File: src/rtl/fetch_unit_if.sv
`default_nettype none
// ============================================================================
// Module   : fetch_unit_if
// Purpose  : Groups the fetch unit's control, ROM and decode-side signals.
//            The 'master' modport is the fetch unit's view. It drives the ROM
//            address and presents the IR to decode. The 'slave' modport is the
//            environment's view: the ROM, decode and run control.
// Signals  : start, stall, branch_en, branch_rel, branch_target, halt
//              - run control and decode feedback (into the fetch unit)
//            instr_in                        - ROM data for pc (into the unit)
//            pc                              - ROM fetch address (from the unit)
//            instr_out, ir_pc, instr_valid   - IR presented to decode
//            done, cycle_count               - run status
// Revision : 1.0 - initial release
// ============================================================================
interface fetch_unit_if #(
   parameter int P_WIDTH = 10,
   parameter int I_WIDTH = 9
);
   logic                start;
   logic                stall;
   logic                branch_en;
   logic                branch_rel;
   logic [P_WIDTH-1:0]  branch_target;
   logic                halt;
   logic [P_WIDTH-1:0]  pc;
   logic [I_WIDTH-1:0]  instr_in;
   logic [I_WIDTH-1:0]  instr_out;
   logic [P_WIDTH-1:0]  ir_pc;
   logic                instr_valid;
   logic                done;
   logic [15:0]         cycle_count;

   modport master (
      input  start, stall, branch_en, branch_rel, branch_target, halt, instr_in,
      output pc, instr_out, ir_pc, instr_valid, done, cycle_count
   );

   modport slave (
      output start, stall, branch_en, branch_rel, branch_target, halt, instr_in,
      input  pc, instr_out, ir_pc, instr_valid, done, cycle_count
   );
endinterface
`default_nettype wire

File: src/rtl/fetch_unit.sv
`default_nettype none
// ============================================================================
// Module   : fetch_unit
// Purpose  : Instruction fetch stage with a single IR register. It walks the
//            PC through a combinational instruction ROM and supports stalls,
//            absolute and pc-relative branches, and halt. It also counts the
//            cycles spent in RUN.
// Ports    : clk    - clock, rising edge
//            rst_n  - asynchronous active-low reset
//            bus    - fetch_unit_if.master, which carries:
//                     start/stall/branch_*/halt  (in)
//                     instr_in                   (in, ROM data for pc)
//                     pc                         (out, ROM address)
//                     instr_out/ir_pc/instr_valid (out, IR to decode)
//                     done/cycle_count           (out, run status)
// Revision : 1.0 - initial release
// ============================================================================
module fetch_unit #(
   parameter int                 P_WIDTH    = 10,
   parameter int                 I_WIDTH    = 9,
   parameter logic [P_WIDTH-1:0] START_ADDR = '0
) (
   input  wire logic     clk,
   input  wire logic     rst_n,
   fetch_unit_if.master  bus
);

   typedef enum logic [1:0] {
      ST_IDLE   = 2'd0,
      ST_RUN    = 2'd1,
      ST_HALTED = 2'd2
   } state_t;

   localparam logic [15:0] c_cc_max = 16'hFFFF;

   state_t              r_state,   w_state_nxt;
   logic [P_WIDTH-1:0]  r_pc,      w_pc_nxt;
   logic [I_WIDTH-1:0]  r_ir,      w_ir_nxt;
   logic [P_WIDTH-1:0]  r_ir_pc,   w_ir_pc_nxt;
   logic                r_valid,   w_valid_nxt;
   logic                r_done,    w_done_nxt;
   logic [15:0]         r_cc,      w_cc_nxt;

   logic [P_WIDTH-1:0]  w_target;
   logic [15:0]         w_cc_inc;

   // A relative offset is taken from the branch instruction's own address,
   // which is ir_pc and not the already-advanced pc. The sum wraps naturally.
   assign w_target = bus.branch_rel ? (r_ir_pc + bus.branch_target) : bus.branch_target;
   assign w_cc_inc = (r_cc == c_cc_max) ? r_cc : (r_cc + 16'd1);

   always_ff @(posedge clk or negedge rst_n) begin
      if (!rst_n) begin
         r_state <= ST_IDLE;
         r_pc    <= START_ADDR;
         r_ir    <= '0;
         r_ir_pc <= '0;
         r_valid <= 1'b0;
         r_done  <= 1'b0;
         r_cc    <= '0;
      end else begin
         r_state <= w_state_nxt;
         r_pc    <= w_pc_nxt;
         r_ir    <= w_ir_nxt;
         r_ir_pc <= w_ir_pc_nxt;
         r_valid <= w_valid_nxt;
         r_done  <= w_done_nxt;
         r_cc    <= w_cc_nxt;
      end
   end

   always_comb begin
      w_state_nxt = r_state;
      w_pc_nxt    = r_pc;
      w_ir_nxt    = r_ir;
      w_ir_pc_nxt = r_ir_pc;
      w_valid_nxt = r_valid;
      w_done_nxt  = r_done;
      w_cc_nxt    = r_cc;

      case (r_state)
         ST_IDLE: begin
            if (bus.start) begin
               w_pc_nxt    = START_ADDR;
               w_cc_nxt    = '0;
               w_state_nxt = ST_RUN;
            end
         end

         ST_RUN: begin
            w_cc_nxt = w_cc_inc;
            // Halt and branch only apply when they decode a live IR, so a
            // flushed slot cannot redirect or stop the machine. Stall is
            // honoured regardless of IR validity.
            if (r_valid && bus.halt) begin
               w_state_nxt = ST_HALTED;
               w_valid_nxt = 1'b0;
               w_done_nxt  = 1'b1;
            end else if (r_valid && bus.branch_en) begin
               // The instruction fetched in this slot is wrong-path. It is
               // dropped by clearing valid, and the target is fetched next.
               w_pc_nxt    = w_target;
               w_valid_nxt = 1'b0;
            end else if (!bus.stall) begin
               w_ir_nxt    = bus.instr_in;
               w_ir_pc_nxt = r_pc;
               w_valid_nxt = 1'b1;
               w_pc_nxt    = r_pc + 1'b1;
            end
         end

         ST_HALTED: begin
            if (bus.start) begin
               w_done_nxt  = 1'b0;
               w_cc_nxt    = '0;
               w_pc_nxt    = START_ADDR;
               w_state_nxt = ST_RUN;
            end
         end

         default: begin
            w_state_nxt = ST_IDLE;
         end
      endcase
   end

   assign bus.pc          = r_pc;
   assign bus.instr_out   = r_ir;
   assign bus.ir_pc       = r_ir_pc;
   assign bus.instr_valid = r_valid;
   assign bus.done        = r_done;
   assign bus.cycle_count = r_cc;

endmodule
`default_nettype wire

File: src/flat_wrapper.sv
// flat-port wrapper written by rule: the top's interface ports become plain ports
module fetch_unit_flat 
#(
   parameter int                 P_WIDTH    = 10,
   parameter int                 I_WIDTH    = 9,
   parameter logic [P_WIDTH-1:0] START_ADDR = '0
)
  (clk, rst_n, bus_start, bus_stall, bus_branch_en, bus_branch_rel, bus_branch_target, bus_halt, bus_instr_in, bus_pc, bus_instr_out, bus_ir_pc, bus_instr_valid, bus_done, bus_cycle_count);
  fetch_unit_if #(.P_WIDTH(P_WIDTH), .I_WIDTH(I_WIDTH)) bus_i ();
  input  wire logic clk;
  input  wire logic rst_n;
  input wire logic [$bits(bus_i.start)-1:0] bus_start;
  input wire logic [$bits(bus_i.stall)-1:0] bus_stall;
  input wire logic [$bits(bus_i.branch_en)-1:0] bus_branch_en;
  input wire logic [$bits(bus_i.branch_rel)-1:0] bus_branch_rel;
  input wire logic [$bits(bus_i.branch_target)-1:0] bus_branch_target;
  input wire logic [$bits(bus_i.halt)-1:0] bus_halt;
  input wire logic [$bits(bus_i.instr_in)-1:0] bus_instr_in;
  output wire logic [$bits(bus_i.pc)-1:0] bus_pc;
  output wire logic [$bits(bus_i.instr_out)-1:0] bus_instr_out;
  output wire logic [$bits(bus_i.ir_pc)-1:0] bus_ir_pc;
  output wire logic [$bits(bus_i.instr_valid)-1:0] bus_instr_valid;
  output wire logic [$bits(bus_i.done)-1:0] bus_done;
  output wire logic [$bits(bus_i.cycle_count)-1:0] bus_cycle_count;
  assign bus_i.start = bus_start;
  assign bus_i.stall = bus_stall;
  assign bus_i.branch_en = bus_branch_en;
  assign bus_i.branch_rel = bus_branch_rel;
  assign bus_i.branch_target = bus_branch_target;
  assign bus_i.halt = bus_halt;
  assign bus_i.instr_in = bus_instr_in;
  assign bus_pc = bus_i.pc;
  assign bus_instr_out = bus_i.instr_out;
  assign bus_ir_pc = bus_i.ir_pc;
  assign bus_instr_valid = bus_i.instr_valid;
  assign bus_done = bus_i.done;
  assign bus_cycle_count = bus_i.cycle_count;
  fetch_unit #(.P_WIDTH(P_WIDTH), .I_WIDTH(I_WIDTH), .START_ADDR(START_ADDR)) u_core (.clk(clk), .rst_n(rst_n), .bus(bus_i));
endmodule
File: config.mk
export PLATFORM = ihp-sg13g2
export DESIGN_NAME = fetch_unit_flat
export DESIGN_NICKNAME = d
export VERILOG_FILES = /design/src/rtl/fetch_unit_if.sv /design/src/rtl/fetch_unit.sv /design/src/flat_wrapper.sv
export SDC_FILE = /design/constraint.sdc
export NUM_CORES = 1
export LEC_CHECK = 0
export BUFFER_PORTS_ARGS = -buffer_cell sg13g2_buf_4
export CORE_MARGIN = 25
export CORE_UTILIZATION = 59
export DETAILED_ROUTE_END_ITERATION = 8
export PLACE_DENSITY = 0.84
export SETUP_SLACK_MARGIN = 0.1
export SYNTH_ARGS = -nofsm -noshare
export SYNTH_HDL_FRONTEND = slang
export SYNTH_SLANG_ARGS = --single-unit
File: constraint.sdc
create_clock -name clk -period 4.4 [get_ports clk]
set_input_delay 0.22 -clock clk [delete_from_list [all_inputs] [get_ports clk]]
set_output_delay 0.22 -clock clk [all_outputs]
set_load 0.01 [all_outputs]
Word level (Yosys, flattened, before mapping)
Index checks and enable logic that the tools add are counted.

word-level totals
  latch bits = 0
  memories = 0
  flip-flop bits (word level) = 49
  bits in read-only memories = 0
  input bits = 26
  bits in writable memories = 0

cells by class
  divide/modulo/power cells = 0
  bitwise gates (word level) = 3
  equality and inequality tests = 10
  multiplexer cells = 18
  $add $sub $neg = 3
  reductions and logical operators = 12
  order comparisons = 0
  shift-type cells = 0
  multipliers = 0

operators with widths
  cell                     count
  $mux W10                 5
  $mux W16                 2
  $pmux W16 S2             1
  $pmux W10 S2             1
  $add A16 B1 Y16 const B  1
  $eq A16 B16 Y1 const B   1
  $add A10 B1 Y10 const B  1
  $add A10 B10 Y10         1
  $reduce_and A4 Y1        2
  $ne A2 B2 Y1 const B     3
  $reduce_and A3 Y1        2
  $mux W1                  5
  $mux W2                  2
  $ne A2 B1 Y1 const B     2
  $pmux W2 S2              1
  $reduce_and A2 Y1        2
  $reduce_bool A2 Y1       2
  $ne A3 B1 Y1 const B     1
  $ne A3 B2 Y1 const B     1
  $not A1 Y1               3
  $eq A2 B1 Y1 const B     1
  $eq A2 B2 Y1 const B     1
  $logic_and A1 B1 Y1      2
  $logic_not A2 Y1         1
  2 further kinds          2

Longest topological paths before layout
Gate-level depths: netlist (run 1).

  word-level depth = 5
  gate-level depth with buffers = 10
  gate-level depth less buffers = 9

Worst setup path before layout (run 1)
OpenSTA, ideal clock, no wires.

  kind = flip-flop to flip-flop
  start = register u_core.r_ir_pc[0] (netlist: u_core.bus.ir_pc[0])
  end = register u_core.r_pc[8] (netlist: u_core.bus.pc[8])
  period minus slack after synthesis = 1534 ps
  slack = 2866 ps
  stages on the path, launching flop included = 10
  arrival = 1401 ps
  data required time = 4268 ps
  path buffers = 0
  cell sequence = dfrbpq_1 > nand3_1 > a221oi_1 > o21ai_1 > a21oi_2 > a221oi_1 > nor4_2 > xor2_1 > mux2_1 > o21ai_1

between the ends
  word-level cells in the longest chain between the ends = 5

ends and longest elaborated chain
  element                 line              RTL
  start, declared         fetch_unit.sv:39  logic [P_WIDTH-1:0] r_ir_pc, w_ir_pc_nxt;
  start signal, assigned  fetch_unit.sv:65  r_ir_pc <= w_ir_pc_nxt;
  $add A10 B10 Y10        fetch_unit.sv:49  assign w_target = bus.branch_rel ? (r_ir_pc + bus.branch_target) : bus.branch_target;
  $mux W10                fetch_unit.sv:49
  $mux W10                fetch_unit.sv:99  end else if (r_valid && bus.branch_en) begin
  $mux W10                fetch_unit.sv:95  if (r_valid && bus.halt) begin
  $pmux W10 S2            fetch_unit.sv:81  case (r_state)
  end signal, assigned    fetch_unit.sv:63  r_pc <= w_pc_nxt;
  end, declared           fetch_unit.sv:37  logic [P_WIDTH-1:0] r_pc, w_pc_nxt;

No other way between the ends. The select of a mux whose other input is x is not followed.
A chain may end at the register's enable or synchronous reset.

Final worst setup path (run 1)
  start = register u_core.r_cc[0] (netlist: u_core.bus.cycle_count[0])
  end = register u_core.r_cc[6] (netlist: u_core.bus.cycle_count[6])

between the ends
  word-level cells in the longest chain between the ends = 3

ends and longest elaborated chain
  element                                                   line              RTL
  start, declared                                           fetch_unit.sv:42  logic [15:0] r_cc, w_cc_nxt;
  start signal, assigned                                    fetch_unit.sv:68  r_cc <= w_cc_nxt;
  $add A16 B1 Y16 / $eq A16 B16 Y1 (equally long branches)  fetch_unit.sv:50  assign w_cc_inc = (r_cc == c_cc_max) ? r_cc : (r_cc + 16'd1);
  $mux W16 / $ne A2 B2 Y1 (equally long branches)           -
  $pmux W16 S2 / $reduce_and A3 Y1 (equally long branches)  -

Several ways; a longest one is shown, not always the timed one. The select of a mux whose other input is x is not followed.

==> results.ini, run 1 <==
[global_routing]
grt_pass1_vias = 2468
grt_use_metal4_pct = 0
grt_overflow = 0
grt.total_usage_pct = 7.14
grt_max_degree = 9
grt_pass1_wl_mm = 16.2
use_metal3_pct = 11.3
use_metal2_pct = 18.0
antenna_found_initial = 0
grt.busiest_layer = Metal2

[worst_setup_path]
cp-end-kind = register
reg2reg_to = u_core.bus.cycle_count[6]$_DFFE_PN0P_
rr_startpoint = u_core.bus.cycle_count[0]$_DFFE_PN0P_
path_buf_inv = 2
cp-start-kind = register
crit_slowest_cell = dfrbpq_1
crit_fanout = 7
crit_type = register to register
path_cells = and3_2 -> and4_1 -> and4_1 -> nand3_1 -> nor2_2 -> nor2_2 -> nor2b_2 -> buf_1 -> buf_1 -> o21ai_1 -> o21ai_1
reg2reg_slack_ns = 2.51
worstPathRequired_ns = 4.50
slowest_delay_ns = 0.25
r2r_cells = 11
critPathTopFamily = simple AND/OR/NAND/NOR gates
cp.arrival_ns = 1.99

[timing]
setup_tns_ns = 0
clock.fmax_mhz = 529
finalHoldViolCount = 0
rsz0062_at_grt = false
setup_viol = 0
finalCriticalPeriod_ns = 1.89
clock_skew_ns = 0.00835
setup_slack_ns = 2.51
relSlewSlack_pct = 86.4
drv_fanout = 0
post-route-period-util_pct = 42.9
slew_violations = 0
worst_pin_slew_ns = 0.340

[die]
taps = 0
die_h_um = 143
fp.dieW_um = 143
initial_core_util_pct = 60.5
fp-row-count = 24
design.core.area_um2 = 8360
io_pins = 73
die_area_um2 = 20300

[clock_network]
cts_setup_buffers = 0
cts-resized-gates = 0
cts_tree = built
clockBufferDepth = 2
cts_root_buf = buf_4
cts-buffers-inserted = 9
path_clk_slew_ns = 0.05
clk_latency_ns = 0.23
htreeDepth = 3
cts_sinks = 49
holdBufCountCts = 0

[layout]
final_cell_mix = 81 x buf_4, 54 x o21ai_1, 49 x dfrbpq_1
nNetsFinal = 428
fillCellCount = 371
final_common_cell = buf_4
layout-drive-gt1-share_pct = 21.9
area_delta_synth_final_pct = 24.6
antenna_cells = 0

[power_and_ir_drop]
ir_drop_mv = 3.79
p_total_uw = 1670
powerDensity_nw_per_um2 = 264
p_leak_uw = 0.175

[logic_synthesis]
synthCells = 310
synthTopCellsByArea = dfrbpq_1 47%, o21ai_1 9.7%, mux2_1 7.2%
synth_cell_types = 31
synthesis.nets = 336
ys_seq_area_share_pct = 47.4
synth_area_um2 = 5060
yosysTopAreaCell = dfrbpq_1
synth_ff_type = dfrbpq_1
ys_ff_latch = 49
yosysTopAreaCellShare_pct = 47.4
synth_area_per_cell_um2 = 16.3
synth_warnings = 1

[placement]
dp_slack_ns = 2.54
port_buffers = 72
gp_congestion = 0.555
place_hpwl_mm = 8.45

[status]
status = completed

[drt]
wl_metal4_um = 270
drt_wl_total_mm = 10.3
viasPerCell = 6.09
drt_iter0_markers = 237
dr_wl_metal3_mm = 4.80
vias = 2477
first_pass_iters = 4
drc_errors = 0
wl_metal2_mm = 5.22
ant_nets = 0
avgRoutedWirePerCell_um = 25.3

[run]
cap_viol_max_count = 0

[hold_path]
hold_path.class = input pin to async pin

[logic make-up after synthesis]
group           Yosys count  synth area share, %
buf+inv                  21                 3.26
simple gates            121                 21.3
compound gates           83                 16.3
xor+xnor                 16                 4.59
flops                    49                 47.4
mux                      20                 7.17
[power breakdown]
part | switching (uW) | internal (uW) | total (uW)
Sequential | 103 | 793 | 896
Clock | 98.0 | 80.2 | 178
Combinational | 281 | 311 | 591
Total | 481 | 1180 | 1670
[worst max path at each step]
stage                                          startpoint                                endpoint  cells after the start
finish              u_core.bus.cycle_count[0]$_DFFE_PN0P_   u_core.bus.cycle_count[6]$_DFFE_PN0P_                     11
global route        u_core.bus.cycle_count[0]$_DFFE_PN0P_   u_core.bus.cycle_count[6]$_DFFE_PN0P_                     11
CTS                 u_core.bus.cycle_count[0]$_DFFE_PN0P_   u_core.bus.cycle_count[6]$_DFFE_PN0P_                     11
detailed placement  u_core.bus.cycle_count[0]$_DFFE_PN0P_   u_core.bus.cycle_count[6]$_DFFE_PN0P_                     11
global placement    u_core.bus.cycle_count[0]$_DFFE_PN0P_  u_core.bus.cycle_count[11]$_DFFE_PN0P_                     11
floorplan                 u_core.bus.ir_pc[0]$_DFFE_PN0P_            u_core.bus.pc[8]$_DFFE_PN0P_                      9
[synthesized netlist by cell type, types with 7 or more instances]
master     n
a21oi_1   12
and2_1    10
nand3_1   12
nor2_1    22
inv_1     12
or2_1      7
nand2_1   36
o21ai_1   54
mux2_1    20
dfrbpq_1  49
xnor2_1    8
xor2_1     8
[layout make-up]
type | instances | area, um2 | area share [%]
Clock buffer | 9 | 131 | 2.07
Clock inverter | 7 | 38.1 | 0.604
Inverter | 12 | 65.3 | 1.04
Multi-Input combinational cell | 240 | 2490 | 39.6
Sequential cell | 49 | 2400 | 38.1
Timing Repair Buffer | 90 | 1180 | 18.6
[through the flow]
step / util, % / cells / cell area (um2) / hold slack [ns]
after global routing: 75.4 / 407 / 6310 / 0.157
after CTS: 75.4 / 407 / 6310 / 0.173
after global placement: 73.4 / 391 / 6140 / 0.303
after floorplan: - / 310 / 5060 / 0.301
final: 75.4 / 407 / 6310 / 0.184
after detailed placement: 73.4 / 391 / 6140 / 0.309
[worst register-to-register path, stage by stage (launching register included)]
cell,delay (ns)
dfrbpq_1,0.25
and3_2,0.19
and4_1,0.21
and4_1,0.20
nand3_1,0.16
nor2_2,0.09
nor2_2,0.08
nor2b_2,0.10
buf_1,0.16
buf_1,0.18
o21ai_1,0.10
o21ai_1,0.05
[sequential cells by signal, summed over array words and instances (netlist names)]
signal	cells
u_core.bus.cycle_count	16
u_core.bus.ir_pc	10
u_core.bus.pc	10
u_core.bus.instr_out	9
u_core.r_state	2
u_core.bus.done	1
u_core.bus.instr_valid	1
[routing by layer]
| metal | share of wire [%] | vias to the layer above |
|---|---|---|
| Metal1 | - | 1315 |
| Metal2 | 51 | 1116 |
| Metal3 | 47 | 46 |
| Metal4 | 2.6 | 0 |
| Metal5 | 0 | - |
Power figures use the tool's default switching activity.
==> run 2: changes to the inputs <==
- CORE_UTILIZATION: 59 -> 55
- PLACE_DENSITY: 0.84 -> 0.78
- clock period: 4.4 -> 1.9 ns (I/O delays scaled with it)
==> results.ini, run 2 (synthesis results as in run 1) <==
[die]
fp.dieW_um = 146
initial_core_util_pct = 58.7
design.core.area_um2 = 8620
die_h_um = 146
die_area_um2 = 21300
taps = 0
io_pins = 73
fp-row-count = 24

[drt]
drc_errors = 0
viasPerCell = 5.99
drt_wl_total_mm = 10.4
drt_iter0_markers = 247
first_pass_iters = 4
vias = 2503
ant_nets = 0
avgRoutedWirePerCell_um = 24.9

[global_routing]
grt_use_metal4_pct = 0
use_metal3_pct = 9.88
grt_max_degree = 9
grt_pass1_vias = 2525
grt_overflow = 0
grt.busiest_layer = Metal2
antenna_found_initial = 0
grt_pass1_wl_mm = 16.6
grt.total_usage_pct = 6.65
use_metal2_pct = 17.6

[power_and_ir_drop]
p_leak_uw = 0.179
powerDensity_nw_per_um2 = 612
ir_drop_mv = 9.13

[worst_setup_path]
crit_slowest_cell = dfrbpq_1
cp-start-kind = register
slowest_delay_ns = 0.24
cp-end-kind = register
critPathTopFamily = compound AO/OA/AOI/OAI gates
r2r_cells = 9
path_cells = nand3_1 -> a221oi_1 -> o21ai_1 -> a21oi_2 -> o21ai_1 -> o21ai_1 -> xor2_1 -> mux2_1 -> o21ai_1
worstPathRequired_ns = 2.01
crit_type = register to register
cpMostUsedCell = o21ai_1
cp_num_cells = 9
cp.arrival_ns = 1.80
path_buf_inv = 0
crit_fanout = 6

[timing]
setup_tns_ns = 0
setup_viol = 0
slew_violations = 0
relSlewSlack_pct = 91.1
clock.fmax_mhz = 590
clock_skew_ns = 0.0108
drv_fanout = 0
setup_slack_ns = 0.206
rsz0062_at_grt = true
post-route-period-util_pct = 89.2
finalCriticalPeriod_ns = 1.69
worst_pin_slew_ns = 0.223
finalHoldViolCount = 0

[layout]
fillCellCount = 413
largest_reg_flops = 16
final_cell_mix = 81 x buf_4, 54 x o21ai_1, 47 x dfrbpq_1
nNetsFinal = 439
final_common_cell = buf_4
antenna_cells = 0
layout-drive-gt1-share_pct = 23.2
area_delta_synth_final_pct = 26.5

[run]
cap_viol_max_count = 0

[placement]
place_hpwl_mm = 8.38
dp_slack_ns = 0.144
port_buffers = 72
gp_congestion = 0.538

[status]
status = completed

[hold_path]
hold_path.class = input pin to register
holdPathStages = 2

[clock_network]
holdBufCountCts = 0
cts_sinks = 49
cts-buffers-inserted = 9
clockBufferDepth = 2
cts_root_buf = buf_4
clk_latency_ns = 0.23
htreeDepth = 3
cts_tree = built
path_clk_slew_ns = 0.06

-- run 2: cell types whose count changed in the layout (fill, tap and decap cells not counted), sizes merged --
cell | previous run | this run
buf | 99 | 110
-- run 2: worst paths after layout --
kind,from,slack (ns),to
min,bus_instr_in[6],0.06,u_core.bus.instr_out[6]$_DFFE_PN0P_
max,u_core.bus.ir_pc[0]$_DFFE_PN0P_,0.21,u_core.bus.pc[7]$_DFFE_PN0P_
min reg2reg,u_core.bus.cycle_count[5]$_DFFE_PN0P_,0.33,u_core.bus.cycle_count[5]$_DFFE_PN0P_
max reg2reg,u_core.bus.ir_pc[0]$_DFFE_PN0P_,0.21,u_core.bus.pc[7]$_DFFE_PN0P_
min in group asynchronous,rst_n,0.07,u_core.bus.pc[5]$_DFFE_PN0P_
max in group asynchronous,rst_n,1.28,u_core.bus.cycle_count[15]$_DFFE_PN0P_
-- run 2: per-layer routing --
metal	part of all wire [%]	wire (um)	vias to the layer above
Metal1	-	-	1337
Metal5	0	0	-
Metal4	1.9	193	0
Metal3	44	4610	49
Metal2	54	5620	1117
-- run 2: metrics by stage --
stage	std cells	total power [uW]	hold WS (ns)	utilization, %	cell area [um2]
floorplan	310	2880	0.192	-	5060
global placement	392	3450	0.290	71.4	6150
detailed placement	392	3490	0.290	71.4	6150
CTS	408	3910	0.0512	73.3	6320
global route	418	4150	0.0374	74.2	6400
finish	418	3920	0.0606	74.2	6400
-- run 2: report_power, final --
group	internal, uW	total (uW)	switching [uW]
registers	1840	2080	237
clock network	186	422	236
logic	753	1420	664
-- run 2: final cells by class --
type                       count  area (um2)  share of cell area [%]
clock buffer                   9         131                    2.04
timing repair buffer         101        1270                    19.8
inverter                      12        65.3                    1.02
sequential                    49        2400                    37.6
multi-input combinational    240        2490                    39.0
clock inverter                 7        38.1                   0.595
-- run 2: what timing repair did --
item,CTS,global route
endpoints found under the setup margin,0,12
gates resized for setup,0,2
setup buffers,0,10
